===== src/rtl/program_loader.sv =====
// Boot loader: parses a little-endian word-count header from the host byte stream,
// assembles 32-bit words, writes them to program memory and reports a status byte.
`ifndef PROGRAM_MEMORY_ADDRESS_BITWIDTH
`define PROGRAM_MEMORY_ADDRESS_BITWIDTH 12
`endif

module program_loader #(
   parameter int ADDRESS_BITWIDTH = `PROGRAM_MEMORY_ADDRESS_BITWIDTH,
   parameter int DEPTH_WORDS      = 2**(ADDRESS_BITWIDTH-2)
) (
   input  logic                        clk,
   input  logic                        reset_n,
   input  logic                        start,
   input  logic [7:0]                  rx_data,
   input  logic                        rx_valid,
   output logic                        rx_ready,
   output logic [7:0]                  tx_data,
   output logic                        tx_valid,
   input  logic                        tx_ready,
   output logic [ADDRESS_BITWIDTH-1:0] write_address,
   output logic [31:0]                 write_data,
   output logic                        write_enable,
   output logic                        cpu_hold,
   output logic                        load_done,
   output logic                        load_error
);

   localparam int         IW    = ADDRESS_BITWIDTH - 1;
   localparam logic [32:0] DEPTH = 33'(DEPTH_WORDS);
   localparam logic [7:0] OK    = 8'hAA;
   localparam logic [7:0] ERR   = 8'hEE;

   typedef enum logic [2:0] {IDLE, HDR, DATA, WRITE, STATUS, DONE} state_t;

   state_t        state, state_nxt;
   logic [1:0]    byte_cnt;
   logic [23:0]   shreg;
   logic [31:0]   count;
   logic [IW-1:0] word_idx;
   logic [31:0]   shifted, idx_inc;
   logic          take, last_byte, oversize;

   assign take      = rx_valid && rx_ready;
   assign last_byte = take && (byte_cnt == 2'd3);
   // Incoming byte lands in the MSB; after four bytes byte 0 sits in [7:0].
   assign shifted   = {rx_data, shreg};
   assign oversize  = ({1'b0, shifted} > DEPTH);
   assign idx_inc   = 32'(word_idx) + 32'd1;

   always_ff @(posedge clk or negedge reset_n) begin
      if (!reset_n) state <= IDLE;
      else          state <= state_nxt;
   end

   always_comb begin
      state_nxt = state;
      case (state)
         IDLE, DONE: if (start) state_nxt = HDR;
         HDR:        if (last_byte) state_nxt = (oversize || shifted == 32'd0) ? STATUS : DATA;
         DATA:       if (last_byte) state_nxt = WRITE;
         WRITE:      state_nxt = (idx_inc == count) ? STATUS : DATA;
         STATUS:     if (tx_ready) state_nxt = DONE;
         default:    state_nxt = IDLE;
      endcase
   end

   // All outputs are registered from the next-state decode.
   always_ff @(posedge clk or negedge reset_n) begin
      if (!reset_n) begin
         rx_ready      <= 1'b0;
         tx_valid      <= 1'b0;
         tx_data       <= 8'h00;
         write_enable  <= 1'b0;
         write_address <= '0;
         write_data    <= '0;
         cpu_hold      <= 1'b0;
         load_done     <= 1'b0;
         load_error    <= 1'b0;
         byte_cnt      <= 2'd0;
         shreg         <= '0;
         count         <= '0;
         word_idx      <= '0;
      end else begin
         rx_ready     <= (state_nxt == HDR) || (state_nxt == DATA);
         write_enable <= (state_nxt == WRITE);
         tx_valid     <= (state_nxt == STATUS);
         cpu_hold     <= (state_nxt == HDR) || (state_nxt == DATA) ||
                         (state_nxt == WRITE) || (state_nxt == STATUS);
         if (take) begin
            shreg    <= shifted[31:8];
            byte_cnt <= byte_cnt + 2'd1;
         end
         if ((state == IDLE || state == DONE) && start) begin
            byte_cnt   <= 2'd0;
            word_idx   <= '0;
            load_done  <= 1'b0;
            load_error <= 1'b0;
         end
         if (state == HDR && last_byte) begin
            count   <= shifted;
            tx_data <= oversize ? ERR : OK;
         end
         if (state == DATA && last_byte) begin
            write_data    <= shifted;
            write_address <= {word_idx[IW-2:0], 2'b00};
         end
         if (state == WRITE) begin
            word_idx <= word_idx + IW'(1);
            if (idx_inc == count) tx_data <= OK;
         end
         if (state == STATUS && tx_ready) begin
            load_done  <= (tx_data == OK);
            load_error <= (tx_data == ERR);
         end
      end
   end

endmodule


===== config.mk =====
export PLATFORM = ihp-sg13g2
export DESIGN_NAME = program_loader
export DESIGN_NICKNAME = d
export VERILOG_FILES = /design/src/rtl/program_loader.sv
export SDC_FILE = /design/constraint.sdc
export NUM_CORES = 1
export LEC_CHECK = 0
export ABC_AREA = 1
export BUFFER_PORTS_ARGS = -buffer_cell sg13g2_buf_2
export CAP_MARGIN = 10
export CORE_MARGIN = 20
export CORE_UTILIZATION = 62
export CTS_CLUSTER_DIAMETER = 100
export DETAILED_ROUTE_END_ITERATION = 7
export PLACE_DENSITY_LB_ADDON = 0.3
export SLEW_MARGIN = 0
export SYNTH_ARGS = -nofsm -noshare
export SYNTH_HDL_FRONTEND = slang
export SYNTH_SLANG_ARGS = --single-unit

===== constraint.sdc =====
create_clock -name clk -period 5.31 [get_ports clk]
set_input_delay 0.7965 -clock clk [delete_from_list [all_inputs] [get_ports clk]]
set_output_delay 0.7965 -clock clk [all_outputs]
set_load 0.01 [all_outputs]

==> reports/results.ini, run 1 <==
[cts]
cts_tree = done
cts_resized = 0
clockBufferDepth = 3
cts_max_level = 5
post-cts-setup-buffer-count = 0
clock_latency_ns = 0.43
hold_buffers = 0
cts_buffers = 49
root_buffer = buf_4
clkTransAtPathRegs_ns = 0.04
cts.sinks = 128

[floorplan]
num_io_pins = 71
die-width_um = 168
core-area_mm2 = 0.0159
start_util_pct = 63.7
die-area_mm2 = 0.0282
num_rows = 33
die_y_um = 168
n_tap_cell = 0

[power]
power_frac_comb_pct = 14.2
power_density_mw_per_mm2 = 237
power_frac_seq_pct = 59.9
leakage_nw = 335
p_sw_w = 0.000611
pwr-share-clk_pct = 25.9
swShare_pct = 21.9
vdd_drop_max_v = 0.00514
p_int_w = 0.00218

[routing]
first_pass_iters = 4
drt_iter0_drc = 243
viasPerCell = 6.10
ant_nets = 0
drc_errors = 0
vias = 4474
wirelength_um = 17800
wl_per_cell_um = 24.2

[setup_path]
path_class = in -> reg
rrSetupSlack_ns = 3.09
r2r_cells = 15
worst_setup_path_end_kind = register
critPathLaunchType = primary input
r2r-start = rx_ready
path_max_fanout = 8
reg2reg_to = count[16]
cp_data_arrival_time_ns = 2.73
required_ns = 5.60

[final_layout]
insertedDiodeCount = 0
multi_input_area_mm2 = 0.00327
fill_cells = 696
seq_area_mm2 = 0.00627
syn2layout_area_growth_pct = 15.8
layout.nets = 749
drive_above_1_share_pct = 18.7

[global_route]
antenna_found_initial = 0
grt_pass1_vias = 4564
grt_pass1_wl_um = 28700
grt_max_degree = 17
overflow = 0
grt_use_total_pct = 8.72

[timing]
final.period_utilization_pct = 46.0
finalClockSkew_ns = 0.00880
slew_violations = 0
min_period_ns = 2.44
tightest_slew_ns = 0.293
fin_setup_tns_ns = 0
setup_viol_count_final = 0
drv_fanout = 1
whs_ns = 0.286
rsz0062_at_grt = false
final_hold_viol_count = 0
max_freq_ghz = 0.410
relSlewSlack_pct = 88.3
setup_slack_ns = 2.87

[yosys]
avgSynthCellArea_um2 = 17.2
ys_seq_area_share_pct = 61.8
syn_area_mm2 = 0.0101
yosysWarnings = 1
post_synth_inst_count = 590
yosys.cell_types.count = 32
ys_ff_latch = 128

[job]
maxCapViolations = 0

[placed_design]
hpwl_um = 13200
gp_congestion = 0.508
pre_cts_slack_ns = 2.50
portBuffers = 68

[status]
outcome = complete, but fails checks
violations = fanout limit

[min_path]
hp-start = write_address[8]
hold_depth = 2
hold_path_end = write_address[8]
hp-class = reg -> reg

-- synthesized netlist by cell type --
cell type  count  area, µm²
tielo          1       7.26
xor2_1         5       72.6
nand2_2        7       76.2
xnor2_1        8        116
inv_1         58        316
buf_8          1       23.6
and2_1         2       18.1
buf_1         24        174
and3_1         2       25.4
buf_4          2       29.0
o21ai_1      109        989
buf_16         1       45.4
nand2b_2       1       14.5
nor4_1         5       54.4
nor2b_1        6       54.4
nand2b_1       4       36.3
a21oi_2        1       14.5
mux2_1         2       36.3
nor2b_2        2       25.4
mux2_2         1       20.0
a21oi_1        6       54.4
nand3_1       15        136
nor2_1        25        181
nand4_1        6       65.3
nand3b_1       4       50.8
nor3_2         3       49.0
or3_1          1       12.7
nor3_1         5       45.4
dfrbpq_1     128       6270
nand2_1      150       1090
nor2_2         3       32.7
inv_2          2       14.5
-- stage by stage --
stage	utilization [%]	std cells	instance area [µm²]	power, W
2_1_floorplan	-	591	10200	0.00194
3_3_place_gp	68.4	685	10900	0.00205
3_5_place_dp	68.4	685	10900	0.00207
4_1_cts	73.8	734	11800	0.00279
5_1_grt	73.8	734	11800	0.00290
6_report	73.8	734	11800	0.00279
-- sequential cells by signal, summed over array words and instances (netlist names) --
name           flops
shreg             24
tx_valid           1
word_idx          11
count             32
state              3
write_enable       1
cpu_hold           1
load_done          1
rx_ready           1
write_data        32
tx_data            8
byte_cnt           2
write_address     10
load_error         1
-- per-layer routing --
metal | vias to the layer above | track usage [%] | routed length [µm]
Metal5 | - | 0 | 35
Metal4 | 5 | 0.372 | 574
Metal3 | 109 | 13.2 | 7650
Metal1 | 2293 | - | -
Metal2 | 2067 | 22.4 | 9520
-- area by class of cell --
cell class,instances,area share (%)
Clock buffer,49,7.29
Inverter,60,2.81
Multi-Input combinational cell,373,27.8
Sequential cell,128,53.4
Tie cell,2,0.124
Timing Repair Buffer,122,8.59
-- power by group through the flow --
| stage | clock, W | combinational [W] | sequential (W) |
|---|---|---|---|
| final | 0.000723 | 0.000395 | 0.00167 |
| after CTS | 0.000726 | 0.000393 | 0.00167 |
| after detailed placement | 0 | 0.000387 | 0.00168 |
| after floorplan | 0 | 0.000280 | 0.00166 |
| after global routing | 0.000777 | 0.000442 | 0.00168 |
| after global placement | 0 | 0.000371 | 0.00168 |
-- logic make-up after synthesis --
kind of cell,Yosys count,synth area share (%)
and+or+nand+nor,241,19.4
DFF,128,61.8
AOI/OAI and AO/OA,116,10.4
buffers and inverters,88,5.93
xor gates and xnor gates,13,1.86
muxes,3,0.554
other,1,0.0715
-- worst max-delay path by stage --
| stage | start | to | slack, ns | depth (start not counted) |
|---|---|---|---|---|
| 2_1_floorplan | rx_valid | cpu_hold | 3.46 | 14 |
| 3_3_place_gp | rx_valid | count[12] | 2.64 | 16 |
| 3_5_place_dp | rx_valid | count[16] | 2.50 | 16 |
| 4_1_cts | rx_valid | count[13] | 2.91 | 17 |
| 5_1_grt | rx_valid | count[18] | 2.74 | 16 |
| 6_report | rx_valid | count[16] | 2.87 | 16 |
-- critical path, cell delays in order --
cell and delay (ns):
buf_2 0.06, nand2_1 0.15, nor2b_1 0.14, and2_1 0.14, nand2_1 0.09, inv_1 0.04
nand2_1 0.06, buf_1 0.15, buf_1 0.15, buf_1 0.13, buf_1 0.15, buf_1 0.14
buf_1 0.13, buf_1 0.13, buf_1 0.15, o21ai_1 0.12
-- layout by cell type, fill, tap and decap left out, types with 3 or more instances in the layout --
| cell | instances |
|---|---|
| inv_1 | 58 |
| nor3_1 | 5 |
| nor2_1 | 25 |
| xnor2_1 | 8 |
| nor2_2 | 3 |
| buf_4 | 33 |
| xor2_1 | 5 |
| nand3_1 | 15 |
| buf_2 | 68 |
| nand3b_1 | 4 |
| nand2b_1 | 4 |
| nand2_2 | 7 |
| buf_8 | 16 |
| o21ai_1 | 109 |
| buf_1 | 54 |
| a21oi_1 | 6 |
| nand4_1 | 6 |
| nor2b_1 | 6 |
| nand2_1 | 150 |
| nor3_2 | 3 |
| dfrbpq_1 | 128 |
| nor4_1 | 5 |
Note: power is estimated with default switching activity, not from simulation.
==> inputs of run 2 (changes only) <==
CORE_UTILIZATION = 57   (was 62)
clock period = 2.25 ns   (was 5.31 ns; I/O delays follow)
==> run 2 against run 1 <==
Compared with the run above:
- the run still ends with fanout limit unresolved
- via count is 0.29% higher
- setup slack got worse by 2.6 ns
- critical path type is now reg -> reg
- largest cell class unchanged
- sequential cell count is the same
- largest power group unchanged
- clock-buffer cell count unchanged
- die area up 6.7%
- first-iteration DRC count rose by 9.1%
- register-to-register slack got worse by 2.8 ns
- power grew 140%
- global-route usage down 0.52 points
- wire length increased by 2.7%
- utilization fell by 4.6 points
- clock power up 130%
==> reports/results.ini, run 2 (synthesis results as in run 1) <==
[power]
p_int_w = 0.00514  ; was 0.00218 W
pwr-share-clk_pct = 25.7  ; was 25.9%
leakage_nw = 401  ; was 335 nW
swShare_pct = 21.7  ; was 21.9%
power_frac_seq_pct = 60.0  ; was 59.9%
p_sw_w = 0.00143  ; was 0.000611 W
vdd_drop_max_v = 0.0102  ; was 0.00514 V
power_frac_comb_pct = 14.4  ; was 14.2%
power_density_mw_per_mm2 = 555  ; was 237 mW/mm²

[placed_design]
pre_cts_slack_ns = 0.284  ; was 2.50 ns
hpwl_um = 13800  ; was 13,200 µm
place_area_mm2 = 0.0109  ; about the same
gp_congestion = 0.508  ; unchanged
portBuffers = 68  ; unchanged

[setup_path]
critPathLaunchType = register  ; was primary input
required_ns = 2.55  ; was 5.60 ns
rrSetupSlack_ns = 0.25  ; was 3.09 ns
path_max_fanout = 7  ; was 8
worst_setup_path_end_kind = register  ; unchanged
cp_data_arrival_time_ns = 2.29  ; was 2.73 ns
path_class = reg -> reg  ; was in -> reg

[final_layout]
drive_above_1_share_pct = 18.7  ; about the same
final_cell_mix = nand2_1, dfrbpq_1, o21ai_1  ; unchanged
layout_commonest_cell = nand2_1  ; unchanged
syn2layout_area_growth_pct = 16.4  ; was 15.8%
top_regs = count x32, write_data x32, shreg x24  ; unchanged
finalInstanceArea_mm2 = 0.0118  ; about the same
layout.nets = 757  ; was 749
insertedDiodeCount = 0  ; unchanged

[routing]
first_pass_iters = 4  ; unchanged
drc_errors = 0  ; unchanged
drt_iter0_drc = 265  ; was 243
wl_per_cell_um = 24.6  ; was 24.2 µm
wl_metal2_um = 9830  ; was 9520 µm
wirelength_um = 18200  ; was 17,800 µm
metal3_length_um = 7840  ; was 7650 µm
wl_metal4_um = 561  ; was 574 µm
ant_nets = 0  ; unchanged
viasPerCell = 6.05  ; was 6.10
vias = 4487  ; was 4,474

[cts]
clockBufferDepth = 3  ; unchanged
clkTransAtPathRegs_ns = 0.03  ; was 0.04 ns
cts_tree = done  ; unchanged
cts_buffers = 49  ; unchanged
clock_latency_ns = 0.42  ; was 0.43 ns
cts.sinks = 128  ; unchanged
cts_resized = 0  ; unchanged
cts_max_level = 5  ; unchanged
post-cts-setup-buffer-count = 0  ; unchanged
hold_buffers = 0  ; unchanged
root_buffer = buf_4  ; unchanged

[timing]
relSlewSlack_pct = 90.6  ; was 88.3%
fin_setup_tns_ns = 0  ; unchanged
finalClockSkew_ns = 0.00830  ; was 0.00880 ns
setup_viol_count_final = 0  ; unchanged
tightest_slew_ns = 0.236  ; was 0.293 ns
final.period_utilization_pct = 88.8
setup_slack_ns = 0.252  ; was 2.87 ns
rsz0062_at_grt = false  ; unchanged
max_freq_ghz = 0.500
drv_fanout = 1  ; unchanged
slew_violations = 0  ; unchanged
final_hold_viol_count = 0  ; unchanged
min_period_ns = 2.00

[global_route]
grt-busiest-layer = Metal2  ; unchanged
grt_pass1_wl_um = 29000  ; was 28,700 µm
grt_use_metal4_pct = 0.164  ; was 0.372%
grt_max_degree = 17  ; unchanged
grt_use_metal3_pct = 12.4  ; was 13.2%
overflow = 0  ; unchanged
grt_use_total_pct = 8.21  ; was 8.72%
grt_pass1_vias = 4484  ; was 4,564
metal2_usage_pct = 21.4  ; was 22.4%
antenna_found_initial = 0  ; unchanged

[floorplan]
num_io_pins = 71  ; unchanged
num_rows = 34  ; was 33
die_y_um = 173  ; was 168 µm
n_tap_cell = 0  ; unchanged
die-width_um = 173  ; was 168 µm
die-area_mm2 = 0.0301  ; was 0.0282 mm²
core-area_mm2 = 0.0171  ; was 0.0159 mm²
start_util_pct = 59.4  ; was 63.7%

[status]
outcome = complete, but fails checks  ; unchanged
violations = fanout limit  ; unchanged

[job]
maxCapViolations = 0  ; unchanged

[min_path]
hp-class = in -> reg  ; was reg -> reg

-- run 2: cell count changes in the layout (fill, tap and decap cells not counted) --
cell   previous run  this run
buf_4            33        34
buf_2            68        69
buf_1            54        60
-- run 2: through the flow --
stage | power, W | cells | utilization (%) | hold slack [ns]
6_report | 0.00656 | 742 | 69.2 | 0.134
5_1_grt | 0.00684 | 742 | 69.2 | 0.116
4_1_cts | 0.00657 | 741 | 69.1 | 0.120
3_5_place_dp | 0.00489 | 692 | 64.1 | 0.281
3_3_place_gp | 0.00484 | 692 | 64.1 | 0.275
2_1_floorplan | 0.00458 | 591 | - | 0.266
-- run 2: layout make-up --
| type | instances | area, µm² |
|---|---|---|
| multi-input combinational | 373 | 3270 |
| sequential | 128 | 6270 |
| tie | 2 | 14.5 |
| fill | 802 | 5270 |
| clock buffer | 49 | 856 |
| timing repair buffer | 130 | 1080 |
| inverter | 60 | 330 |
-- run 2: critical path: stages (launching register included) --
cell and delay, ns:
dfrbpq_1 0.27, nand2_2 0.10, nor3_2 0.13, nand3_1 0.15
buf_4 0.12, nor3_2 0.11, nand3_1 0.20, nand2_1 0.10
nand2_2 0.08, a21oi_1 0.10, nand2_1 0.09, nor3_2 0.13
nor2b_1 0.07, nand2_1 0.05, nand2_1 0.05, nand2_1 0.07
nand2_2 0.05
-- run 2: path summary, 6_finish.rpt --
| check | cells after the start | to | from |
|---|---|---|---|
| max | 16 | cpu_hold | word_idx[0] |
| min | 3 | byte_cnt[0] | rx_valid |
| max reg2reg | 16 | cpu_hold | word_idx[0] |
| min reg2reg | 2 | write_address[8] | write_address[8] |
| max in group asynchronous | 4 | tx_data[1] | reset_n |
| min in group asynchronous | 1 | shreg[23] | reset_n |
-- run 2: routing by layer --
layer	up-vias	share of wire (%)
Metal4	2	3.1
Metal1	2311	-
Metal5	-	0.099
Metal2	2060	54
Metal3	114	43
-- run 2: power groups by stage --
stage | sequential (W) | clock, W | combinational (W)
after floorplan | 0.00391 | 0 | 0.000662
after global placement | 0.00395 | 0 | 0.000890
after detailed placement | 0.00396 | 0 | 0.000931
after CTS | 0.00393 | 0.00170 | 0.000942
after global routing | 0.00397 | 0.00180 | 0.00106
final | 0.00393 | 0.00168 | 0.000943
